This design was run with a modified .lib file in place of the original IHP SG13G2 PDK's. Gate delays, capacitances and power were changed (see the excerpt below), so these are not the results of the original IHP SG13G2. The PDK's .lef, .gds and wire RC files are unchanged.

[config.mk]
export PLATFORM = ihp-sg13g2
export DESIGN_NAME = mem_access_unit_flat
export DESIGN_NICKNAME = d
export VERILOG_FILES = /design/src/rtl/mem_access_unit_if.sv /design/src/rtl/mem_access_unit.sv /design/src/flat_wrapper.sv
export SDC_FILE = /design/constraint.sdc
export NUM_CORES = 1
export LEC_CHECK = 0
export ABC_AREA = 1
export BUFFER_PORTS_ARGS = -buffer_cell sg13g2_buf_2
export CAP_MARGIN = 20
export CORE_UTILIZATION = 47
export CTS_CLUSTER_SIZE = 4
export DETAILED_ROUTE_END_ITERATION = 12
export LIB_FILES = /design/modified/sg13g2_stdcell_typ_1p20V_25C.lib
export PLACE_DENSITY = 0.78
export SLEW_MARGIN = 20
export SYNTH_ARGS = -nofsm -noshare
export SYNTH_HDL_FRONTEND = slang
export SYNTH_SLANG_ARGS = --single-unit
[constraint.sdc]
create_clock -name clk -period 0.9 [get_ports clk]
set_input_delay 0.225 -clock clk [delete_from_list [all_inputs] [get_ports clk]]
set_output_delay 0.225 -clock clk [all_outputs]
set_load 0.05 [all_outputs]
[src/rtl/mem_access_unit_if.sv]
// Pipeline-side request/response and data-memory bus of the load/store sequencer.
// The unit itself uses the slave modport; the pipeline/memory environment uses master.
interface mem_access_unit_if #(
  parameter int AW = 8
) ();
  logic          req_valid;
  logic          req_ready;
  logic          req_we;
  logic [1:0]    req_size;
  logic          req_unsigned;
  logic [31:0]   req_addr;
  logic [31:0]   req_wdata;
  logic          rsp_valid;
  logic [31:0]   rsp_rdata;
  logic          misalign_err;
  logic          mem_write;
  logic          mem_read;
  logic [AW-1:0] mem_addr;
  logic [31:0]   mem_wdata;
  logic [31:0]   mem_rdata;

  modport slave (
    input  req_valid, req_we, req_size, req_unsigned, req_addr, req_wdata, mem_rdata,
    output req_ready, rsp_valid, rsp_rdata, misalign_err,
    output mem_write, mem_read, mem_addr, mem_wdata
  );

  modport master (
    output req_valid, req_we, req_size, req_unsigned, req_addr, req_wdata, mem_rdata,
    input  req_ready, rsp_valid, rsp_rdata, misalign_err,
    input  mem_write, mem_read, mem_addr, mem_wdata
  );
endinterface

[src/rtl/mem_access_unit.sv]
// Byte/half/word load-store sequencer over a word memory (RMW for sub-word stores); response 2-3 cycles after
// accept, req_ready low while busy. Define MISALIGN_TRAP_EN to trap misaligned half/word ops instead of truncating.
module mem_access_unit #(
  parameter int AW = 8
) (
  input  logic             clk,
  input  logic             rst_n,
  mem_access_unit_if.slave bus
);
`ifdef MISALIGN_TRAP_EN
  typedef enum logic [2:0] {IDLE, RD, WR, RESP, ERR} state_t;
`else
  typedef enum logic [2:0] {IDLE, RD, WR, RESP} state_t;
`endif

  state_t        state_q, state_d;
  logic [AW+1:0] addr_q;
  logic [1:0]    size_q;
  logic          uns_q;
  logic          we_q;
  logic [31:0]   wdata_q;
  logic          mem_read_q, mem_write_q, rsp_valid_q;
  logic [AW-1:0] mem_addr_q;
  logic [31:0]   mem_wdata_q, rsp_rdata_q;
  logic          accept;
  logic          unused_addr;

  function automatic logic [31:0] load_ext(input logic [31:0] w, input logic [1:0] off,
                                           input logic [1:0] sz, input logic uns);
    logic [7:0]  b;
    logic [15:0] h;
    logic [31:0] r;
    b = w[{off, 3'b000} +: 8];
    h = off[1] ? w[31:16] : w[15:0];
    case (sz)
      2'b00:   r = {{24{b[7] & ~uns}}, b};
      2'b01:   r = {{16{h[15] & ~uns}}, h};
      default: r = w;
    endcase
    return r;
  endfunction

  function automatic logic [31:0] store_merge(input logic [31:0] w, input logic [15:0] d,
                                              input logic [1:0] off, input logic half);
    logic [31:0] r;
    r = w;
    if (half) r[{off[1], 4'b0000} +: 16] = d;
    else      r[{off, 3'b000} +: 8] = d[7:0];
    return r;
  endfunction

  assign accept        = bus.req_valid && (state_q == IDLE);
  assign unused_addr   = ^bus.req_addr[31:AW+2];
  assign bus.req_ready = (state_q == IDLE);

`ifdef MISALIGN_TRAP_EN
  logic misalign;
  logic misalign_q;
  assign misalign = (bus.req_size == 2'b01) ? bus.req_addr[0]
                                            : (bus.req_size[1] && (bus.req_addr[1:0] != 2'b00));
  assign bus.misalign_err = misalign_q;
`else
  assign bus.misalign_err = 1'b0;
`endif

  always_ff @(posedge clk or negedge rst_n) begin
    if (!rst_n) state_q <= IDLE;
    else        state_q <= state_d;
  end

  always_comb begin
    state_d = state_q;
    case (state_q)
      IDLE: begin
        if (bus.req_valid) begin
`ifdef MISALIGN_TRAP_EN
          if (misalign) state_d = ERR;
          else
`endif
          if (bus.req_we && bus.req_size[1]) state_d = WR;
          else                               state_d = RD;
        end
      end
      RD:   state_d = we_q ? WR : RESP;
      WR:   state_d = RESP;
      RESP: state_d = IDLE;
`ifdef MISALIGN_TRAP_EN
      ERR:  state_d = IDLE;
`endif
      default: state_d = IDLE;
    endcase
  end

  always_ff @(posedge clk or negedge rst_n) begin
    if (!rst_n) begin
      addr_q  <= '0;
      size_q  <= '0;
      uns_q   <= 1'b0;
      we_q    <= 1'b0;
      wdata_q <= '0;
    end else if (accept) begin
      addr_q  <= bus.req_addr[AW+1:0];
      size_q  <= bus.req_size;
      uns_q   <= bus.req_unsigned;
      we_q    <= bus.req_we;
      wdata_q <= bus.req_wdata;
    end
  end

  // Registered outputs trail the state by one cycle, so mem_rdata for a read is
  // consumed at the edge that leaves the state following RD.
  always_ff @(posedge clk or negedge rst_n) begin
    if (!rst_n) begin
      mem_read_q  <= 1'b0;
      mem_write_q <= 1'b0;
      mem_addr_q  <= '0;
      mem_wdata_q <= '0;
      rsp_valid_q <= 1'b0;
      rsp_rdata_q <= '0;
`ifdef MISALIGN_TRAP_EN
      misalign_q  <= 1'b0;
`endif
    end else begin
      mem_read_q  <= (state_q == RD);
      mem_write_q <= (state_q == WR);
      if (state_q == RD || state_q == WR) mem_addr_q <= addr_q[AW+1:2];
      if (state_q == WR)
        mem_wdata_q <= size_q[1] ? wdata_q
                                 : store_merge(bus.mem_rdata, wdata_q[15:0], addr_q[1:0], size_q[0]);
      rsp_rdata_q <= (state_q == RESP && !we_q) ? load_ext(bus.mem_rdata, addr_q[1:0], size_q, uns_q)
                                                : 32'h0;
`ifdef MISALIGN_TRAP_EN
      rsp_valid_q <= (state_q == RESP) || (state_q == ERR);
      misalign_q  <= (state_q == ERR);
`else
      rsp_valid_q <= (state_q == RESP);
`endif
    end
  end

  assign bus.mem_read  = mem_read_q;
  assign bus.mem_write = mem_write_q;
  assign bus.mem_addr  = mem_addr_q;
  assign bus.mem_wdata = mem_wdata_q;
  assign bus.rsp_valid = rsp_valid_q;
  assign bus.rsp_rdata = rsp_rdata_q;
endmodule

[src/flat_wrapper.sv]
// flat-port wrapper written by rule: the top's interface ports become plain ports
module mem_access_unit_flat 
#(
  parameter int AW = 8
)
  (clk, rst_n, bus_req_valid, bus_req_we, bus_req_size, bus_req_unsigned, bus_req_addr, bus_req_wdata, bus_mem_rdata, bus_req_ready, bus_rsp_valid, bus_rsp_rdata, bus_misalign_err, bus_mem_write, bus_mem_read, bus_mem_addr, bus_mem_wdata);
  mem_access_unit_if #(.AW(AW)) bus_i ();
  input  logic clk;
  input  logic rst_n;
  input wire logic [$bits(bus_i.req_valid)-1:0] bus_req_valid;
  input wire logic [$bits(bus_i.req_we)-1:0] bus_req_we;
  input wire logic [$bits(bus_i.req_size)-1:0] bus_req_size;
  input wire logic [$bits(bus_i.req_unsigned)-1:0] bus_req_unsigned;
  input wire logic [$bits(bus_i.req_addr)-1:0] bus_req_addr;
  input wire logic [$bits(bus_i.req_wdata)-1:0] bus_req_wdata;
  input wire logic [$bits(bus_i.mem_rdata)-1:0] bus_mem_rdata;
  output wire logic [$bits(bus_i.req_ready)-1:0] bus_req_ready;
  output wire logic [$bits(bus_i.rsp_valid)-1:0] bus_rsp_valid;
  output wire logic [$bits(bus_i.rsp_rdata)-1:0] bus_rsp_rdata;
  output wire logic [$bits(bus_i.misalign_err)-1:0] bus_misalign_err;
  output wire logic [$bits(bus_i.mem_write)-1:0] bus_mem_write;
  output wire logic [$bits(bus_i.mem_read)-1:0] bus_mem_read;
  output wire logic [$bits(bus_i.mem_addr)-1:0] bus_mem_addr;
  output wire logic [$bits(bus_i.mem_wdata)-1:0] bus_mem_wdata;
  assign bus_i.req_valid = bus_req_valid;
  assign bus_i.req_we = bus_req_we;
  assign bus_i.req_size = bus_req_size;
  assign bus_i.req_unsigned = bus_req_unsigned;
  assign bus_i.req_addr = bus_req_addr;
  assign bus_i.req_wdata = bus_req_wdata;
  assign bus_i.mem_rdata = bus_mem_rdata;
  assign bus_req_ready = bus_i.req_ready;
  assign bus_rsp_valid = bus_i.rsp_valid;
  assign bus_rsp_rdata = bus_i.rsp_rdata;
  assign bus_misalign_err = bus_i.misalign_err;
  assign bus_mem_write = bus_i.mem_write;
  assign bus_mem_read = bus_i.mem_read;
  assign bus_mem_addr = bus_i.mem_addr;
  assign bus_mem_wdata = bus_i.mem_wdata;
  mem_access_unit #(.AW(AW)) u_core (.clk(clk), .rst_n(rst_n), .bus(bus_i));
endmodule
[ihp-sg13g2_excerpts/config.mk]
# Excerpt of ihp-sg13g2/config.mk
# A value set with ?= is a default, which the design's own settings replace.
export DONT_USE_CELLS += \
sg13g2_lgcp_1 \
sg13g2_sighold \
sg13g2_slgcp_1 \
sg13g2_dfrbp_2
export IO_PLACER_V ?= Metal2
export IO_PLACER_H ?= Metal3
export MIN_ROUTING_LAYER    ?= Metal2
export MAX_ROUTING_LAYER    ?= Metal5
[ihp-sg13g2_excerpts/tech.lef]
# Excerpt of ihp-sg13g2/lef/sg13g2_tech.lef
LAYER Metal1
  TYPE ROUTING ;
  DIRECTION HORIZONTAL ;
  PITCH 0.42 ;
  WIDTH 0.16 ;
END Metal1
LAYER Metal2
  TYPE ROUTING ;
  DIRECTION VERTICAL ;
  PITCH 0.48 ;
  WIDTH 0.20 ;
END Metal2
LAYER Metal3
  TYPE ROUTING ;
  DIRECTION HORIZONTAL ;
  PITCH 0.42 ;
  WIDTH 0.20 ;
END Metal3
LAYER Metal4
  TYPE ROUTING ;
  DIRECTION VERTICAL ;
  PITCH 0.48 ;
  WIDTH 0.20 ;
END Metal4
LAYER Metal5
  TYPE ROUTING ;
  DIRECTION HORIZONTAL ;
  PITCH 0.42 ;
  WIDTH 0.20 ;
END Metal5
# Excerpt of ihp-sg13g2/lef/sg13g2_stdcell.lef
SITE CoreSite
  CLASS CORE ;
  SIZE 0.48 BY 3.78 ;
END CoreSite
[ihp-sg13g2_excerpts/setRC.tcl]
# Excerpt of ihp-sg13g2/setRC.tcl
# Resistance in kohm and capacitance in pF, per um of wire. Final timing uses extracted values instead.
set_layer_rc -layer Metal2 -resistance 2.53519E-03 -capacitance 1.69121E-04
set_layer_rc -layer Metal3 -resistance 1.54329E-03 -capacitance 1.82832E-04
set_layer_rc -layer Metal4 -resistance 6.31424E-04 -capacitance 1.66454E-04
set_layer_rc -layer Metal5 -resistance 6.84051E-04 -capacitance 8.57431E-05
set_wire_rc -signal -resistance 2.07259E-03 -capacitance 1.73072E-04
set_wire_rc -clock -resistance 2.48603E-03 -capacitance 1.44812E-04
[ihp-sg13g2_excerpts/modified/cells.lib]
/* modified .lib: these are not the original PDK's values */
/* An excerpt, not the whole library; the values are the modified ones that the flow read. Cells:
   for some kinds of gate, the type with the most total area after synthesis of run 1. Some cells of
   the worst setup path after synthesis of run 1 are included. Some of that path's arcs have their
   delay table, with only the index points near the path's slews and loads. Where several tables fit
   an arc's edges, the slowest sets its delay; tables that set no delay on this path are left out.
   Further tables are examples, with their first few index points only. Other cells, attributes and
   tables are omitted. */
/* /design/modified/sg13g2_stdcell_typ_1p20V_25C.lib (modified) */
library (sg13g2_stdcell_typ_1p20V_25C) {
  delay_model : table_lookup;
  capacitive_load_unit (1,pf);
  leakage_power_unit : "1pW";
  time_unit : "1ns";
  voltage_unit : "1V";
  input_threshold_pct_fall : 50;
  input_threshold_pct_rise : 50;
  nom_voltage : 1.2;
  output_threshold_pct_fall : 50;
  output_threshold_pct_rise : 50;
  slew_lower_threshold_pct_fall : 20;
  slew_lower_threshold_pct_rise : 20;
  slew_upper_threshold_pct_fall : 80;
  slew_upper_threshold_pct_rise : 80;
  power_lut_template (POWER_7x7ds1) {
    variable_1 : input_transition_time;
    variable_2 : total_output_net_capacitance;
  }
  lu_table_template (TIMING_DELAY_7x7ds1) {
    variable_1 : input_net_transition;
    variable_2 : total_output_net_capacitance;
  }
  power_lut_template (passive_POWER_7x1ds1) {
    variable_1 : input_transition_time;
  }
  cell (sg13g2_a21oi_1) {
    area : 9.072;
    cell_leakage_power : 107.608;
    pin (Y) {
      direction : "output";
      function : "!((A1*A2)+B1)";
      max_capacitance : 0.3;
      timing () {
        related_pin : "A1";
        timing_sense : negative_unate;
        timing_type : combinational;
        cell_rise (TIMING_DELAY_7x7ds1) {
          index_1 ("0.0186, 0.0966, 0.174");
          index_2 ("0.001, 0.0234, 0.039");
          values ( \
            "0.0370591, 0.141175, 0.212301", \
            "0.0573918, 0.166818, 0.238279", \
            "0.0685219, 0.188377, 0.260747" \
          );
        }
      }
    }
    pin (A1) {
      direction : "input";
      capacitance : 0.00331531;
      rise_capacitance : 0.00328451;
      fall_capacitance : 0.00334611;
    }
    pin (A2) {
      direction : "input";
      capacitance : 0.00335444;
      rise_capacitance : 0.0034054;
      fall_capacitance : 0.00330348;
    }
    pin (B1) {
      direction : "input";
      capacitance : 0.00316612;
      rise_capacitance : 0.00324368;
      fall_capacitance : 0.00308857;
    }
  }
  cell (sg13g2_and2_1) {
    area : 9.072;
    cell_leakage_power : 198.158;
    pin (X) {
      direction : "output";
      function : "(A*B)";
      max_capacitance : 0.3;
      timing () {
        related_pin : "A";
        timing_sense : positive_unate;
        timing_type : combinational;
        cell_rise (TIMING_DELAY_7x7ds1) {
          index_1 ("0.0186, 0.0966");
          index_2 ("0.001, 0.0234");
          values ( \
            "0.100109, 0.203974", \
            "0.148716, 0.25405" \
          );
        }
      }
    }
    pin (A) {
      direction : "input";
      capacitance : 0.00256799;
      rise_capacitance : 0.00256981;
      fall_capacitance : 0.00256615;
    }
    pin (B) {
      direction : "input";
      capacitance : 0.00256148;
      rise_capacitance : 0.00261539;
      fall_capacitance : 0.00250757;
    }
  }
  cell (sg13g2_buf_4) {
    area : 14.5152;
    pin (X) {
      direction : "output";
      function : "A";
      max_capacitance : 1.2;
      timing () {
        related_pin : "A";
        timing_sense : positive_unate;
        timing_type : combinational;
        cell_fall (TIMING_DELAY_7x7ds1) {
          index_1 ("0.0186, 0.0966");
          index_2 ("0.001, 0.0936");
          values ( \
            "0.0668157, 0.135511", \
            "0.106834, 0.176609" \
          );
        }
      }
    }
    pin (A) {
      direction : "input";
      capacitance : 0.00484982;
      rise_capacitance : 0.00505555;
      fall_capacitance : 0.00464409;
    }
  }
  cell (sg13g2_buf_8) {
    area : 23.5872;
    cell_leakage_power : 1239.92;
    pin (X) {
      direction : "output";
      function : "A";
      max_capacitance : 2.4;
    }
    pin (A) {
      direction : "input";
      capacitance : 0.0112212;
      rise_capacitance : 0.0114086;
      fall_capacitance : 0.0110338;
    }
  }
  cell (sg13g2_dfrbpq_1) {
    area : 48.9888;
    cell_leakage_power : 622.83;
    pin (Q) {
      direction : "output";
      function : "IQ";
      max_capacitance : 0.3;
      timing () {
        related_pin : "CLK";
        timing_sense : non_unate;
        timing_type : rising_edge;
        cell_fall (TIMING_DELAY_7x7ds1) {
          index_1 ("0.0186, 0.0966");
          index_2 ("0.001, 0.0234, 0.039");
          values ( \
            "0.128057, 0.173568, 0.202297", \
            "0.159272, 0.204888, 0.23373" \
          );
        }
      }
    }
    pin (CLK) {
      direction : "input";
      capacitance : 0.00354519;
      rise_capacitance : 0.00380077;
      fall_capacitance : 0.00324701;
      internal_power () {
        rise_power (passive_POWER_7x1ds1) {
          index_1 ("0.0186, 0.0966");
          values ( \
            "0.00817463, 0.00788877" \
          );
        }
      }
    }
    pin (D) {
      direction : "input";
      capacitance : 0.00181711;
      rise_capacitance : 0.0018042;
      fall_capacitance : 0.00183004;
    }
    pin (RESET_B) {
      direction : "input";
      capacitance : 0.00651092;
      rise_capacitance : 0.00652364;
      fall_capacitance : 0.00650033;
    }
    ff (IQ,IQN) {
      clear : "RESET_B'";
      clocked_on : "CLK";
      next_state : "D";
    }
  }
  cell (sg13g2_inv_1) {
    area : 5.4432;
    cell_leakage_power : 83.7943;
    pin (Y) {
      direction : "output";
      function : "!(A)";
      max_capacitance : 0.3;
      timing () {
        related_pin : "A";
        timing_sense : negative_unate;
        timing_type : combinational;
        cell_rise (TIMING_DELAY_7x7ds1) {
          index_1 ("0.0186, 0.0966, 0.174");
          index_2 ("0.001, 0.0234, 0.039");
          values ( \
            "0.0292019, 0.120554, 0.181955", \
            "0.0565634, 0.180878, 0.244726", \
            "0.0702322, 0.228663, 0.299957" \
          );
        }
      }
    }
    pin (A) {
      direction : "input";
      capacitance : 0.00367034;
      rise_capacitance : 0.00373658;
      fall_capacitance : 0.00360411;
    }
  }
  cell (sg13g2_mux2_1) {
    area : 18.144;
    cell_leakage_power : 408.923;
    pin (X) {
      direction : "output";
      function : "(!S*A0)+(S*A1)";
      max_capacitance : 0.3;
      timing () {
        related_pin : "S";
        timing_sense : negative_unate;
        timing_type : combinational;
        when : "(A0 * !A1)";
        cell_rise (TIMING_DELAY_7x7ds1) {
          index_1 ("0.0186, 0.0966");
          index_2 ("0.001, 0.0234");
          values ( \
            "0.150231, 0.240245", \
            "0.193522, 0.283672" \
          );
        }
      }
      internal_power () {
        related_pin : "S";
        rise_power (POWER_7x7ds1) {
          index_1 ("0.0186, 0.0966, 0.174");
          index_2 ("0.001, 0.0234");
          values ( \
            "0.00980291, 0.010214", \
            "0.00970426, 0.0100945", \
            "0.00967057, 0.00998431" \
          );
        }
      }
    }
    pin (A0) {
      direction : "input";
      capacitance : 0.00394838;
      rise_capacitance : 0.00400867;
      fall_capacitance : 0.00388807;
    }
    pin (A1) {
      direction : "input";
      capacitance : 0.00409615;
      rise_capacitance : 0.0041562;
      fall_capacitance : 0.00403609;
    }
    pin (S) {
      direction : "input";
      capacitance : 0.00717144;
      rise_capacitance : 0.00723716;
      fall_capacitance : 0.00710572;
    }
  }
  cell (sg13g2_nand2_1) {
    area : 7.2576;
    cell_leakage_power : 133.243;
    pin (Y) {
      direction : "output";
      function : "!(A*B)";
      max_capacitance : 0.3;
      timing () {
        related_pin : "A";
        timing_sense : negative_unate;
        timing_type : combinational;
        cell_fall (TIMING_DELAY_7x7ds1) {
          index_1 ("0.3294, 0.6408, 1.263");
          index_2 ("0.001, 0.0234");
          values ( \
            "0.078334, 0.241726", \
            "0.101744, 0.319342", \
            "0.134349, 0.430852" \
          );
        }
      }
      internal_power () {
        related_pin : "B";
        rise_power (POWER_7x7ds1) {
          index_1 ("0.0186, 0.0966, 0.174");
          index_2 ("0.001, 0.0234, 0.039");
          values ( \
            "0.00141943, 0.00152679, 0.00150883", \
            "0.00130842, 0.00142773, 0.00143152", \
            "0.00139308, 0.00138286, 0.00140986" \
          );
        }
      }
    }
    pin (A) {
      direction : "input";
      capacitance : 0.00409802;
      rise_capacitance : 0.00415725;
      fall_capacitance : 0.00403879;
    }
    pin (B) {
      direction : "input";
      capacitance : 0.00422893;
      rise_capacitance : 0.00439636;
      fall_capacitance : 0.00406148;
    }
  }
  cell (sg13g2_nor2_1) {
    area : 7.2576;
    cell_leakage_power : 112.776;
    pin (Y) {
      direction : "output";
      function : "!(A+B)";
      max_capacitance : 0.3;
    }
    pin (A) {
      direction : "input";
      capacitance : 0.0040441;
      rise_capacitance : 0.0040062;
      fall_capacitance : 0.00408201;
    }
    pin (B) {
      direction : "input";
      capacitance : 0.00388235;
      rise_capacitance : 0.00398038;
      fall_capacitance : 0.0037843;
    }
  }
  cell (sg13g2_nor2_2) {
    area : 10.8864;
    pin (Y) {
      direction : "output";
      function : "!(A+B)";
      max_capacitance : 0.3;
      timing () {
        related_pin : "A";
        timing_sense : negative_unate;
        timing_type : combinational;
        cell_rise (TIMING_DELAY_7x7ds1) {
          index_1 ("0.0186, 0.0966, 0.174");
          index_2 ("0.039, 0.0648, 0.108");
          values ( \
            "0.18945, 0.282801, 0.438831", \
            "0.228814, 0.322694, 0.479209", \
            "0.261969, 0.357717, 0.51464" \
          );
        }
      }
    }
    pin (A) {
      direction : "input";
      capacitance : 0.00771842;
      rise_capacitance : 0.00765761;
      fall_capacitance : 0.00777922;
    }
    pin (B) {
      direction : "input";
      capacitance : 0.00745375;
      rise_capacitance : 0.00764899;
      fall_capacitance : 0.00725849;
    }
  }
  cell (sg13g2_o21ai_1) {
    area : 9.072;
    cell_leakage_power : 181.095;
    pin (Y) {
      direction : "output";
      function : "!((A1+A2)*B1)";
      max_capacitance : 0.3;
      timing () {
        related_pin : "A1";
        timing_sense : negative_unate;
        timing_type : combinational;
        cell_rise (TIMING_DELAY_7x7ds1) {
          index_1 ("0.0186, 0.0966, 0.174");
          index_2 ("0.001, 0.0234, 0.039");
          values ( \
            "0.0574837, 0.192319, 0.284646", \
            "0.0819995, 0.220188, 0.312758", \
            "0.0979402, 0.244038, 0.336947" \
          );
        }
      }
    }
    pin (A1) {
      direction : "input";
      capacitance : 0.00377614;
      rise_capacitance : 0.00387988;
      fall_capacitance : 0.00367239;
    }
    pin (A2) {
      direction : "input";
      capacitance : 0.00374147;
      rise_capacitance : 0.00395084;
      fall_capacitance : 0.0035321;
    }
    pin (B1) {
      direction : "input";
      capacitance : 0.00359479;
      rise_capacitance : 0.00369557;
      fall_capacitance : 0.003494;
    }
  }
  cell (sg13g2_tielo) {
    area : 7.2576;
    cell_leakage_power : 57.848;
    pin (L_LO) {
      direction : "output";
      function : "0";
    }
  }
}
(results with the modified .lib)
; ---- The excerpt's cells in the synthesized netlist of run 1
[synth_cell_usage]
columns = cell, n, area_um2
row1 = dfrbpq_1, 123, 6025.6
row2 = mux2_1, 54, 979.8
row3 = nand2_1, 82, 595.1
row4 = a21oi_1, 63, 571.5
row5 = inv_1, 49, 266.7
row6 = buf_8, 8, 188.7
row7 = nor2_1, 13, 94.3
row8 = buf_4, 5, 72.6
row9 = nor2_2, 5, 54.4
row10 = o21ai_1, 5, 45.4
row11 = and2_1, 1, 9.1
row12 = tielo, 1, 7.3
row13 = types not in the excerpt (14), 111, 1235.8
row14 = all cells, 520, 10146.4

; ---- Slew, load and delay along the worst setup path after synthesis of run 1
; OpenSTA, ideal clock, no wires.
[synth_path_start]
path_kind = reg-to-reg
launch_clock_arrival_ns = 0.0000
[synth_path_arcs]
columns = cell, pins, edges, input_slew_ns, fanout, load_pF, arc_delay_ns, t_out_ns
row1 = dfrbpq_1, CLK->Q, rise->fall, 0.0000, 5, 0.0228, 0.1648, 0.1648
row2 = nor2_2, A->Y, fall->rise, 0.0638, 5, 0.0650, 0.3065, 0.4714
row3 = nand2_1, A->Y, rise->fall, 0.3515, 1, 0.0046, 0.1072, 0.5786
row4 = buf_4, A->X, fall->fall, 0.0849, 10, 0.0868, 0.1653, 0.7439
row5 = buf_8, A->X, fall->fall, 0.0850, 10, 0.0711, 0.1281, 0.8720
row6 = mux2_1, S->X, fall->rise, 0.0466, 1, 0.0018, 0.1690, 1.0410
[synth_path_end]
t_arrival_ns = 1.0410
t_required_ns = 0.7982
path_slack_ns = -0.2427

(results with the modified .lib)
==> results.txt, run 1 <==
The critical path goes through buf_2 > buf_8 > inv_2 > nand2_2 > inv_4 > nor2_2 > buf_8 > mux2_1. The detailed router finished its first iteration with 907 violations. The checks that failed: fanout limit, setup timing. Along the worst path, the maximum fanout reaches 5. STA puts the critical path data required time at 1.24 ns. The mean area per synthesized cell works out to 19.5 sq um.

The synthesized netlist contains 26 unique library cells. The tools report the element type at the critical path start as a register. Clock-pin slew was measured on the worst setup and hold paths at 0.03 ns. For the pin with the worst max-slew slack, the measured transition is 0.302 ns.

The run gives 0.150 as the overall routing resource usage. TritonCTS created 49 clock buffers. For the post-route worst setup slack, the log shows -0.287 ns. STA classifies the critical path endpoint as a register. The logs give 0 for the hold violation total from the final report and 623 for the synthesized netlist net count. Relative to the synthesized area, the layout overhead comes to 83.1%.

First-pass GRT wire length: 54,200 microns. After synthesis the netlist holds a flip-flop and latch count of 123. With fillers left out, the area of the finished cells amounts to 18,600 sq um.

In this design, the critical path's most frequently occurring cell is sg13g2_buf_8. The half-perimeter wire length after detailed placement was 20,700 microns; the I/O pin count was 180. For the post-synthesis sequential area ratio, the log shows 0.594. The worst voltage drop across the vdd grid came out at 0.0583 V. The cell leakage power is 649 nW.

The floorplan step set the die width to 182 microns. After detailed placement, the design holds a cell count of 769. The setup slack after placement was -0.207 ns; the largest stage delay on the critical path was 0.23 ns. The number of nets at the end of the flow is 1,067. The initial standard-cell utilization of the core is 0.483, and the max-capacitance violation count is 0. The final-report max-slew violation count was 0. In this run the cell area measured after placement is 12,700 sq um. Library cell contributing the largest single delay on the critical path: sg13g2_mux2_1.

Counting every instance in the synthesized netlist gives 520. The worst clock skew on the final layout came out at 0.00720 ns. The initial antenna violation count came out at 0.

The root buffer cell chosen for the clock tree is sg13g2_buf_8. Among cell families on the critical path, the largest total delay comes from buffers and inverters. For the overall die area, the log shows 33,100 sq um. Summed over all instances, the cell type with the most area after synthesis is sg13g2_dfrbpq_1. The minimum clock period after layout was 1.19 ns; the total power density per cell area was 1790 nW/um^2. Number of global-route vias before repair: 6,444. The final worst-path cycle share was 1.32. The routed wire length per instance was 44.3 microns.

The type of the worst min-delay path is input port to register. The clock latency reported for the late side of the worst-skew pair was 0.45 ns. The flow ran to the end, but the final reports show violations.

The final count of negative-setup-slack endpoints was 197; the maximum number of pins on one net before global-route repair was 17. The fraction of final layout cells with drive strength greater than 1 was 0.520. The detailed-route DRC error count came out at 0. The floorplan step set the die height to 182 microns. For the count of warnings emitted by yosys, the log shows 1.

Remaining antenna violation count after routing: 0. TritonCTS built the clock tree. The clock net in this run drives a total of 123 sinks. During tapcell insertion the tool placed 0 well taps. The run gives 842 MHz as the maximum clock rate.

The tools report the tightest slew margin relative to the limit as 0.880. Setup repair after global routing could not meet its margin everywhere. The H-tree was split into 5 levels.

The cell area after synthesis was 10,100 sq um; the buffering stage count on the worst path with inverters included was 5. Input and output buffers added on the ports amount to 156. The final layout contains routed wiring with a total length of 42,900 microns.

Data on the critical path arrives at its endpoint at 1.53 ns. The maximum buffer depth of the clock tree is 3. The critical path is of the register to register type.

The repair_antennas step left the layout with diodes totalling 0. The count of standard-cell rows is 38. The total area inside the core boundary comes to 21,000 sq um. After synthesis, the cell types taking the most area are sg13g2_dfrbpq_1 (59%), sg13g2_mux2_1 (9.7%), sg13g2_nand2_1 (5.9%). The congestion estimate from routability-driven global placement came to 0.544. For the max-fanout violation count, the log shows 1.

The first-pass iteration count of the detailed router was 5; the portion of synthesized cell area occupied by the leading cell type was 0.594. The count of cells in the finished layout, fillers not included, comes to 970. For the via count of the routed design, the log shows 6,982. Per-cell via count in the routed design: 7.20. The run gives 0 as the total congestion overflow after global routing.
power by group:
part / switching [mW] / internal [mW] / total (mW)
clock network: 2.88 / 4.29 / 7.17
logic: 9.02 / 7.16 / 16.2
registers: 1.94 / 8.07 / 10.0
total: 13.8 / 19.5 / 33.4
Yosys cell counts (all sizes together):
library cell,number
a21oi,66
dfrbpq,123
nand3,2
tielo,1
a21o,7
nand2b,1
inv,57
nor2,18
and2,1
nor3,4
nor2b,3
buf,28
a221oi,21
nand2,87
o21ai,5
mux2,54
a22oi,42
registers in the layout, summed over array words and instances (netlist names):
signal                flops
u_core.uns_q              1
u_core.bus.rsp_valid      1
u_core.bus.mem_addr       8
u_core.wdata_q           32
u_core.state_q            2
u_core.size_q             2
u_core.bus.mem_write      1
u_core.we_q               1
u_core.addr_q            10
u_core.bus.mem_wdata     32
u_core.bus.rsp_rdata     32
u_core.bus.mem_read       1
what timing repair did:
| item | in CTS | in global routing |
|---|---|---|
| resized for setup | 341 | 94 |
| hold endpoints to repair | 71 | 1 |
| setup endpoints to repair | 171 | 197 |
| hold buffers | 60 | 1 |
| setup buffers | 58 | 42 |
| pin swaps | 22 | 30 |
cells in the final DEF (no fill, tap or decap), drive strengths merged:
cell type	count
buf	412
dfrbpq	123
nand2	87
a21oi	66
inv	62
dlygate4sd3	61
mux2	54
a22oi	42
a221oi	21
nor2	18
a21o	7
o21ai	5
nor3	4
nor2b	3
nand3	2
nand2b	1
and2	1
tielo	1
per-stage QoR:
step | hold slack, ns | TNS [ns] | total power [mW] | util
floorplan | 0.265 | -9.06 | 15.4 | -
global placement | 0.260 | -3.14 | 18.3 | 0.602
detailed placement | 0.264 | -6.72 | 18.7 | 0.603
CTS | 0.000155 | -16.56 | 29.7 | 0.844
global route | 0.00289 | -35.61 | 34.2 | 0.884
finish | 0.0408 | -28.37 | 33.4 | 0.884
worst reg2reg max path: stages, from the launching register on:
cell and delay (ns):
sg13g2_dfrbpq_2 0.18, sg13g2_buf_2 0.10, sg13g2_buf_8 0.08, sg13g2_inv_2 0.05, sg13g2_nand2_2 0.05, sg13g2_inv_4 0.06
sg13g2_nor2_2 0.17, sg13g2_buf_8 0.15, sg13g2_mux2_1 0.24
worst paths after layout:
| kind | from | endpoint | slack [ns] | cells past startpoint |
|---|---|---|---|---|
| worst max-delay path | u_core.state_q[1]$_DFFE_PN0P_ | u_core.bus.mem_addr[5]$_DFFE_PN0P_ | -0.29 | 8 |
| worst min-delay path | bus_req_wdata[0] | u_core.wdata_q[0]$_DFFE_PN0P_ | 0.04 | 2 |
| worst max register to register | u_core.state_q[1]$_DFFE_PN0P_ | u_core.bus.mem_addr[5]$_DFFE_PN0P_ | -0.29 | 8 |
| worst min register to register | u_core.wdata_q[29]$_DFFE_PN0P_ | u_core.wdata_q[29]$_DFFE_PN0P_ | 0.32 | 1 |
| max in group asynchronous | rst_n | u_core.addr_q[4]$_DFFE_PN0P_ | 0.43 | 3 |
| min in group asynchronous | rst_n | u_core.bus.rsp_rdata[14]$_DFF_PN0_ | 0.22 | 2 |
layer usage:
| layer | vias up | routed length, microns | GRT usage |
|---|---|---|---|
| Metal2 | 3304 | 20000 | 0.404 |
| Metal3 | 817 | 15500 | 0.198 |
| Metal4 | 50 | 7110 | 0.0250 |
| Metal5 | - | 312 | 0 |
| Metal1 | 2811 | - | - |
cell families (layout without fill, tap and decap cells):
family,Yosys count,after routing,share of synthesized area
other,1,1,0.000715
and+or+nand+nor,116,116,0.0885
muxes,54,54,0.0966
buffers and inverters,85,535,0.0715
DFF,123,123,0.594
AOI/OAI and AO/OA,141,141,0.149
cell type report:
class | instances | area [sq um]
multi-input cells | 311 | 3740
tie cells | 1 | 7.26
fillers | 444 | 2450
clock buffers | 52 | 1530
flip-flops and latches | 123 | 6170
repair buffers | 421 | 6710
clock inverters | 5 | 27.2
inverters | 57 | 408
No activity file was read; power rests on OpenSTA's default activity.
==> inputs of run 2 (changes only) <==
CORE_MARGIN = 35   (was unset)
TNS_END_PERCENT = 1   (was unset)
(results with the modified .lib)
==> results.txt, run 2 (synthesized netlist as in run 1, its figures left out) <==
Worst reg2reg path endpoint: u_core.wdata_q[0]$_DFFE_PN0P_. The number of clock sinks was 123 (unchanged); the TritonCTS buffer count was 49 (unchanged). Element type at the critical path start: a register. Setup repair after global routing could not meet its margin everywhere. The tightest slew margin relative to the limit was 0.906 (+0.0269); the maximum number of pins on one net before global-route repair was 17 (unchanged).

The run gives 35,900 microns (-16%) as the total length of routed wires. Leaving out fill and tap cells, the most frequent cell in the layout is sg13g2_buf_8. The logs give 763 (-0.78%) for the count of placed standard cells including taps and 0.241 (+0.026) for the power share of the clock group. Wire length on Metal2: 17,900 microns (-10%). The filler cell count in the final layout is 677 (+52%), and the final count of negative-setup-slack endpoints is 196 (-0.51%).

Overall die area: 47,100 sq um (+42%). The chip width was 217 microns (+19%); the remaining antenna violation count after routing was 0 (unchanged). The max-capacitance violation count was 0 (unchanged); the relative contribution of combinational cells to total power was 0.420 (-0.065).

In this run the top signal layer used is Metal5. The buffering stage count on the worst path with inverters included is 3 (-2). The final-report max-slew violation count was 0 (unchanged). The vertical die dimension works out to 217 microns (+19%).

The worst voltage drop across the vdd grid came out at 0.0286 V (-51%). In the layout the commonest cells are sg13g2_buf_8 (139), sg13g2_buf_2 (107), sg13g2_nand2_1 (79), sg13g2_dfrbpq_2 (79), sg13g2_dlygate4sd3_1 (67). The area growth from synthesis to layout came out at 64.1%. The slowest stage of the critical path is the sg13g2_dfrbpq_2 cell.

The clock latency reported for the late side of the worst-skew pair was 0.45 ns (about the same); the slack of the worst reg-to-reg path was -0.29 ns (about the same). The transition time at the pin with the least slew margin works out to 0.235 ns (-0.0674 ns). The largest stage delay on the critical path was 0.17 ns (-0.06 ns). For the max-fanout violation count, the log shows 1 (unchanged). The post-placement cell area came out at 12,600 sq um (-0.73%). The logs give 5 (unchanged) for the H-tree level count and 0.0120 ns (-0.0288 ns) for the smallest hold slack. The worst setup path is captured at an output pin. The worst flop-to-flop path startpoint is u_core.state_q[0]$_DFFE_PN0P_. Total design power: 28.9 mW (-13%). The number of input and output port buffers inserted came out at 156 (unchanged). The reported net switching power was 11.4 mW (-18%); the first-pass iteration count of the detailed router was 5 (unchanged). For the weighted congestion reported at the end of routability-driven placement, the log shows 0.557 (+2.5%). The run finished, with violations left. The checks that failed: fanout limit, setup timing. The minimum clock period after layout was 1.21 ns (+0.0213 ns); the setup slack after placement was -0.157 ns (+0.0501 ns). The overall routing resource usage is 0.0974 (-0.0528). The logs give 17.5 mW (-10%) for the cell internal power dissipation and 0.67 ns (-0.57 ns) for the required time of the worst setup path. Post-CTS clock slew at the launch and capture registers of the worst setup and hold paths: 0.03 ns (about the same).

Initial standard-cell utilization of the core: 0.481 (-0.00158). Via count of the routed design: 5,977 (-14%). The depth of the critical timing path with buffers and inverters included was 4 (-4). The path with the worst hold slack has its endpoint at u_core.addr_q[2]$_DFFE_PN0P_. The total power density per cell area was 1730 nW/um^2 (-3.4%). The total congestion overflow after global routing is 0 (unchanged). Traced cell by cell, the critical path runs through buf_8 > nor2_2 > buf_2 > buf_8. The fraction of final layout cells with drive strength greater than 1 came out at 0.436 (-0.0840). The final non-filler cell area was 16,700 sq um (-10%). The worst hold path cell count was 2 (unchanged); the data arrival time of the worst path was 0.98 ns (-0.55 ns).

The tightest min-delay check is of the input port to register type. The routed wire length per instance is 40.2 microns (-9.2%). I/O pin count: 180 (unchanged). The tools report the cell leakage power as 676 nW (+4.2%).

The maximum buffer depth of the clock tree was 3 (unchanged). The part of the total power dissipated in sequential elements was 0.339 (+0.039); the half-perimeter wire length after detailed placement was 23,000 microns (+12%). The detailed-routed wire length on Metal3 came out at 14,300 microns (-8.1%). The count of standard-cell rows was 38 (unchanged); the per-cell via count in the routed design was 6.69 (-7.0%). The worst hold path begins at bus_req_addr[2]. The initial antenna violation count is 0 (unchanged). Worst clock skew on the final layout: 0.00955 ns (+0.00235 ns). The worst reg2reg path depth was 9 (+1); the number of global-route vias before repair was 5,945 (-7.7%). Among the stages of the critical path, the cell type that occurs most often is sg13g2_buf_8.

Detailed-route DRC error count: 0 (unchanged). The hold violation total from the final report is 0 (unchanged). The post-route worst setup slack came out at -0.309 ns (-0.0213 ns). The critical path is of the register to output pin type. Final design utilization: 0.789 (-0.0941).

The switching power as a share of total power is 0.394 (-0.0206), and the maximum clock rate is 827 MHz (-1.8%). The amount of wire on Metal4 after detailed routing was 3650 microns (-49%). The count of routing violations after the opening detailed-route iteration is 725 (-20%), and the largest fanout of any net on the critical path is 2 (-3).

TritonCTS built the clock tree. The logs give -26.42 ns (+1.94 ns) for the sum of negative setup slack and 893 (-7.9%) for the count of placed standard cells in the final layout, fillers left out. The antenna cell count came out at 0 (unchanged). CTS placed an instance of sg13g2_buf_8 at the clock tree root. The placeable core region came out at 21,100 sq um (+0.33%).

Critical path's top delay family: buffers and inverters. The number of nets at the end of the flow is 992 (-7.0%), and the first-pass GRT wire length is 50,800 microns (-6.2%). The final worst-path cycle share works out to 1.34 (+0.0236). The run gives 0 (unchanged) as the tapcell count.
==> run 2: how the worst max path moves through the flow <==
stage	from	end	slack, ns
2_1_floorplan	u_core.state_q[1]$_DFFE_PN0P_	u_core.size_q[0]$_DFFE_PN0P_	-0.21
3_3_place_gp	u_core.addr_q[1]$_DFFE_PN0P_	u_core.bus.mem_wdata[30]$_DFFE_PN0P_	-0.12
3_5_place_dp	u_core.addr_q[1]$_DFFE_PN0P_	u_core.bus.mem_wdata[3]$_DFFE_PN0P_	-0.16
4_1_cts	u_core.state_q[0]$_DFFE_PN0P_	bus_req_ready	-0.31
5_1_grt	u_core.state_q[0]$_DFFE_PN0P_	bus_req_ready	-0.35
6_report	u_core.state_q[0]$_DFFE_PN0P_	bus_req_ready	-0.31
==> run 2: final cells by class <==
class	instances	area, sq um	share of cell area
sequential	123	6170	0.370
timing repair buffer	346	5150	0.309
multi-input combinational	311	3430	0.206
clock buffer	50	1510	0.0907
inverter	57	359	0.0216
clock inverter	5	27.2	0.00163
tie	1	7.26	0.000436
==> run 2: layer usage <==
layer / track usage / up-vias
Metal5: 0 / -
Metal4: 0.0134 / 8
Metal3: 0.138 / 462
Metal2: 0.252 / 2849
Metal1: - / 2658
==> run 2: power by group through the flow <==
stage	combinational, mW	clock [mW]	sequential, mW
global route	12.8	7.20	9.93
finish	12.1	6.95	9.80
global placement	9.41	0	9.08
detailed placement	9.61	0	9.16
floorplan	4.60	0	10.7
CTS	11.5	6.85	9.66
==> run 2: what timing repair did <==
item | in CTS | in global routing
gates resized for setup | 251 | 13
gates cloned | 0 | 0
setup endpoints to repair | 194 | 196
pin swaps | 2 | 6
hold endpoints to repair | 77 | 3
setup buffers | 7 | 1
hold buffers | 64 | 3
==> inputs of run 3 (changes only) <==
ABC_AREA = unset   (was 1)
(results with the modified .lib)
==> results.txt, run 3 <==
For the synthesized netlist net count, the log shows 601 (-3.5%). The run gives 6170 sq um (about the same) as the register area. Setup repair after global routing could not meet its margin everywhere. The logs give 46,900 sq um (-0.24%) for the overall die area and 736 (-3.5%) for the count of placed standard cells including taps. The count of standard-cell rows came out at 38 (unchanged).

The vertical die dimension was 217 microns (-0.12%); the count of distinct cell types in the synthesized netlist was 29 (+12%). The post-synthesis instance total came out at 498 (-4.2%). Total length of routed wires: 34,900 microns (-2.8%). The smallest hold slack is 0.0158 ns (+0.00388 ns), and the maximum number of pins on one net before global-route repair is 17 (unchanged). For the filler cell count in the final layout, the log shows 671 (-0.89%). The library cell used most frequently in the layout, excluding fill and tap cells, is sg13g2_buf_8. Cell with the most instances after synthesis: sg13g2_dfrbpq_1.

The overall routing resource usage came out at 0.0934 (-0.00393). In this run the worst hold path is classified as input port to register. The hold violation total from the final report is 0 (unchanged). In the layout the commonest cells are sg13g2_buf_8 (137), sg13g2_buf_2 (104), sg13g2_dfrbpq_2 (80), sg13g2_buf_1 (67), sg13g2_mux2_1 (61). On the critical path, the stage with the largest delay is an instance of sg13g2_and2_2. For the detailed-route DRC error count, the log shows 0 (unchanged).

The largest stage delay on the critical path was 0.26 ns (+0.09 ns). The signal on the critical path passes through buf_8 > buf_1 > nor3_2 > and2_2 > buf_8 > a22oi_1 > a22oi_1. The final non-filler cell area was 16,600 sq um (-0.27%); the first-pass iteration count of the detailed router was 5 (unchanged). The H-tree level count was 5 (unchanged); the count of warnings emitted by yosys was 1 (unchanged).

Initial antenna violation count: 0 (unchanged). For the multi-input combinational cell area, the log shows 3640 sq um (+6.2%). The tools report the launch point of the worst hold path as bus_req_wdata[1].

The slack of the worst reg-to-reg path is -0.30 ns (about the same), and the number of synthesized register bits is 123 (unchanged). TritonCTS built the clock tree. The portion of synthesized cell area occupied by the leading cell type is 0.596 (+0.00213), and the worst reg2reg path depth is 7 (-2).

Worst reg2reg path endpoint: u_core.bus.mem_wdata[9]$_DFFE_PN0P_. The element type at the critical path start is a register. The TritonCTS buffer count was 49 (unchanged); the count of placed standard cells in the final layout, fillers left out was 863 (-3.4%). The clock latency reported for the late side of the worst-skew pair was 0.45 ns (about the same); the final worst-path cycle share was 1.34 (-0.00700).

The max-fanout violation count was 1 (unchanged). The post-placement cell area was 12,600 sq um (+0.45%); the total congestion overflow after global routing was 0 (unchanged). The run gives 0 (unchanged) as the final-report max-slew violation count. The per-cell via count in the routed design came out at 6.80 (+1.6%). The maximum clock rate is 832 MHz (+0.52%), and the number of input and output port buffers inserted is 156 (unchanged). The run gives 676 nW (-0.10%) as the cell leakage power. The run gives 194 (-1.0%) as the final count of negative-setup-slack endpoints. The I/O pin count is 180 (unchanged), and the chip width is 217 microns (-0.12%).

The logs give -0.302 ns (+0.00630 ns) for the post-route worst setup slack and 10,100 sq um (-0.36%) for the cell area after synthesis. The minimum clock period after layout came out at 1.20 ns (-0.00630 ns). Ranked by instance count, the synthesized netlist is headed by sg13g2_dfrbpq_1 (123), sg13g2_mux2_1 (61), sg13g2_a22oi_1 (43). The largest fanout of any net on the critical path came out at 8 (+6).

After synthesis, the cell types taking the most area are sg13g2_dfrbpq_1 (60%), sg13g2_mux2_1 (11%), sg13g2_a22oi_1 (4.6%). The tapcell count was 0 (unchanged). The run gives 3 (unchanged) as the maximum buffer depth of the clock tree. The via count of the routed design came out at 5,867 (-1.8%). The max-capacitance violation count is 0 (unchanged), and the routed wire length per instance is 40.4 microns (+0.58%). Among all flip-flop cells after synthesis, the most frequent one is sg13g2_dfrbpq_1.

Worst voltage drop across the vdd grid: 0.0234 V (-18%). The type of the worst setup path is register to register. The required time of the worst setup path is 1.23 ns (+0.56 ns).

Fraction of final layout cells with drive strength greater than 1: 0.451 (+0.0151). The worst flop-to-flop path startpoint was u_core.addr_q[1]$_DFFE_PN0P_. In this run the worst setup path begins at u_core.addr_q[1]$_DFFE_PN0P_. The run gives 0 (unchanged) as the remaining antenna violation count after routing.

The initial standard-cell utilization of the core came out at 0.481 (about the same). The checks that failed: fanout limit, setup timing. The run gives 0.555 (-0.38%) as the weighted congestion reported at the end of routability-driven placement. The number of clock sinks is 123 (unchanged). For the worst clock skew on the final layout, the log shows 0.0112 ns (+0.00170 ns). The total power density per cell area was 1780 nW/um^2 (+2.9%). The area growth from synthesis to layout is 64.3% (about the same), and the data arrival time of the worst path is 1.53 ns (+0.55 ns). The number of nets at the end of the flow is 962 (-3.0%). The worst setup path is captured at a register. The run gives 48,400 microns (-4.9%) as the first-pass GRT wire length. The final design utilization was 0.790 (about the same). The sum of negative setup slack is -24.91 ns (+1.51 ns).

The mean area per synthesized cell is 20.3 sq um (+4.0%), and the half-perimeter wire length after detailed placement is 23,700 microns (+2.7%). Termination of the worst setup path: u_core.bus.mem_wdata[9]$_DFFE_PN0P_. The post-synthesis sequential area ratio is 0.596 (+0.00213). The antenna cell count was 0 (unchanged).

The number of global-route vias before repair is 5,755 (-3.2%). The most area-hungry cell type in the Yosys netlist was sg13g2_dfrbpq_1. In this run the clock root is driven by a sg13g2_buf_8. The count of routing violations after the opening detailed-route iteration was 569 (-22%); the post-CTS clock slew at the launch and capture registers of the worst setup and hold paths was 0.03 ns (about the same). The transition time at the pin with the least slew margin is 0.232 ns (-0.00284 ns). The run finished, with violations left.

The placeable core region is 21,000 sq um (-0.33%). The run gives 0.908 (+0.00113) as the tightest slew margin relative to the limit.
-- run 3: how the worst min path moves through the flow --
stage | end | depth (start not counted) | slack (ns)
after detailed placement | u_core.bus.mem_wdata[27]$_DFFE_PN0P_ | 2 | 0.26
after floorplan | u_core.bus.mem_wdata[10]$_DFFE_PN0P_ | 2 | 0.26
after CTS | u_core.bus.mem_wdata[13]$_DFFE_PN0P_ | 3 | 0.0003
after global placement | u_core.bus.mem_wdata[12]$_DFFE_PN0P_ | 2 | 0.26
final | u_core.wdata_q[1]$_DFFE_PN0P_ | 2 | 0.02
after global routing | u_core.addr_q[0]$_DFFE_PN0P_ | 2 | -0.02
-- run 3: layout make-up --
class	instances	share of cell area
Sequential cell	123	0.371
Inverter	27	0.00907
Clock buffer	50	0.0910
Clock inverter	5	0.00164
Multi-Input combinational cell	308	0.219
Timing Repair Buffer	349	0.307
Tie cell	1	0.000437
-- run 3: timing repair --
action | 4_1_cts | 5_1_grt
hold endpoints to repair | 61 | 5
hold buffers | 54 | 5
setup endpoints to repair | 192 | 194
resized for setup | 247 | 15
setup buffers | 0 | 13
pin swaps | 6 | 29
-- run 3: kinds of logic (layout without fill, tap and decap cells) --
logic type	Yosys count	after routing	synth area share
AND/OR/NAND/NOR	121	121	0.105
other	1	1	0.000718
AO/OA/AOI/OAI	126	126	0.139
multiplexers	61	61	0.109
flip-flops	123	123	0.596
buffers and inverters	66	431	0.0506
-- run 3: per-layer routing --
metal | wire, microns | global-route usage | share of wire
Metal2 | 17700 | 0.242 | 0.51
Metal3 | 14300 | 0.138 | 0.41
Metal4 | 2780 | 0.00525 | 0.080
Metal5 | 59 | 0 | 0.0017
-- run 3: power breakdown --
group	internal, mW	switching, mW
registers	8.21	1.68
logic	5.51	7.26
clock network	4.26	2.72
-- run 3: critical path, delay by kind of cell, from the launching register on --
kind | cells | cell delay (ns)
compound gates | 2 | 0.19
buf+inv | 3 | 0.30
flops | 1 | 0.18
simple gates | 2 | 0.41
-- run 3: metrics by stage --
stage	worst slack (ns)	total power [mW]
floorplan	-0.325	15.6
global placement	-0.309	19.1
detailed placement	-0.340	19.5
CTS	-0.316	28.7
global route	-0.351	30.7
finish	-0.302	29.6
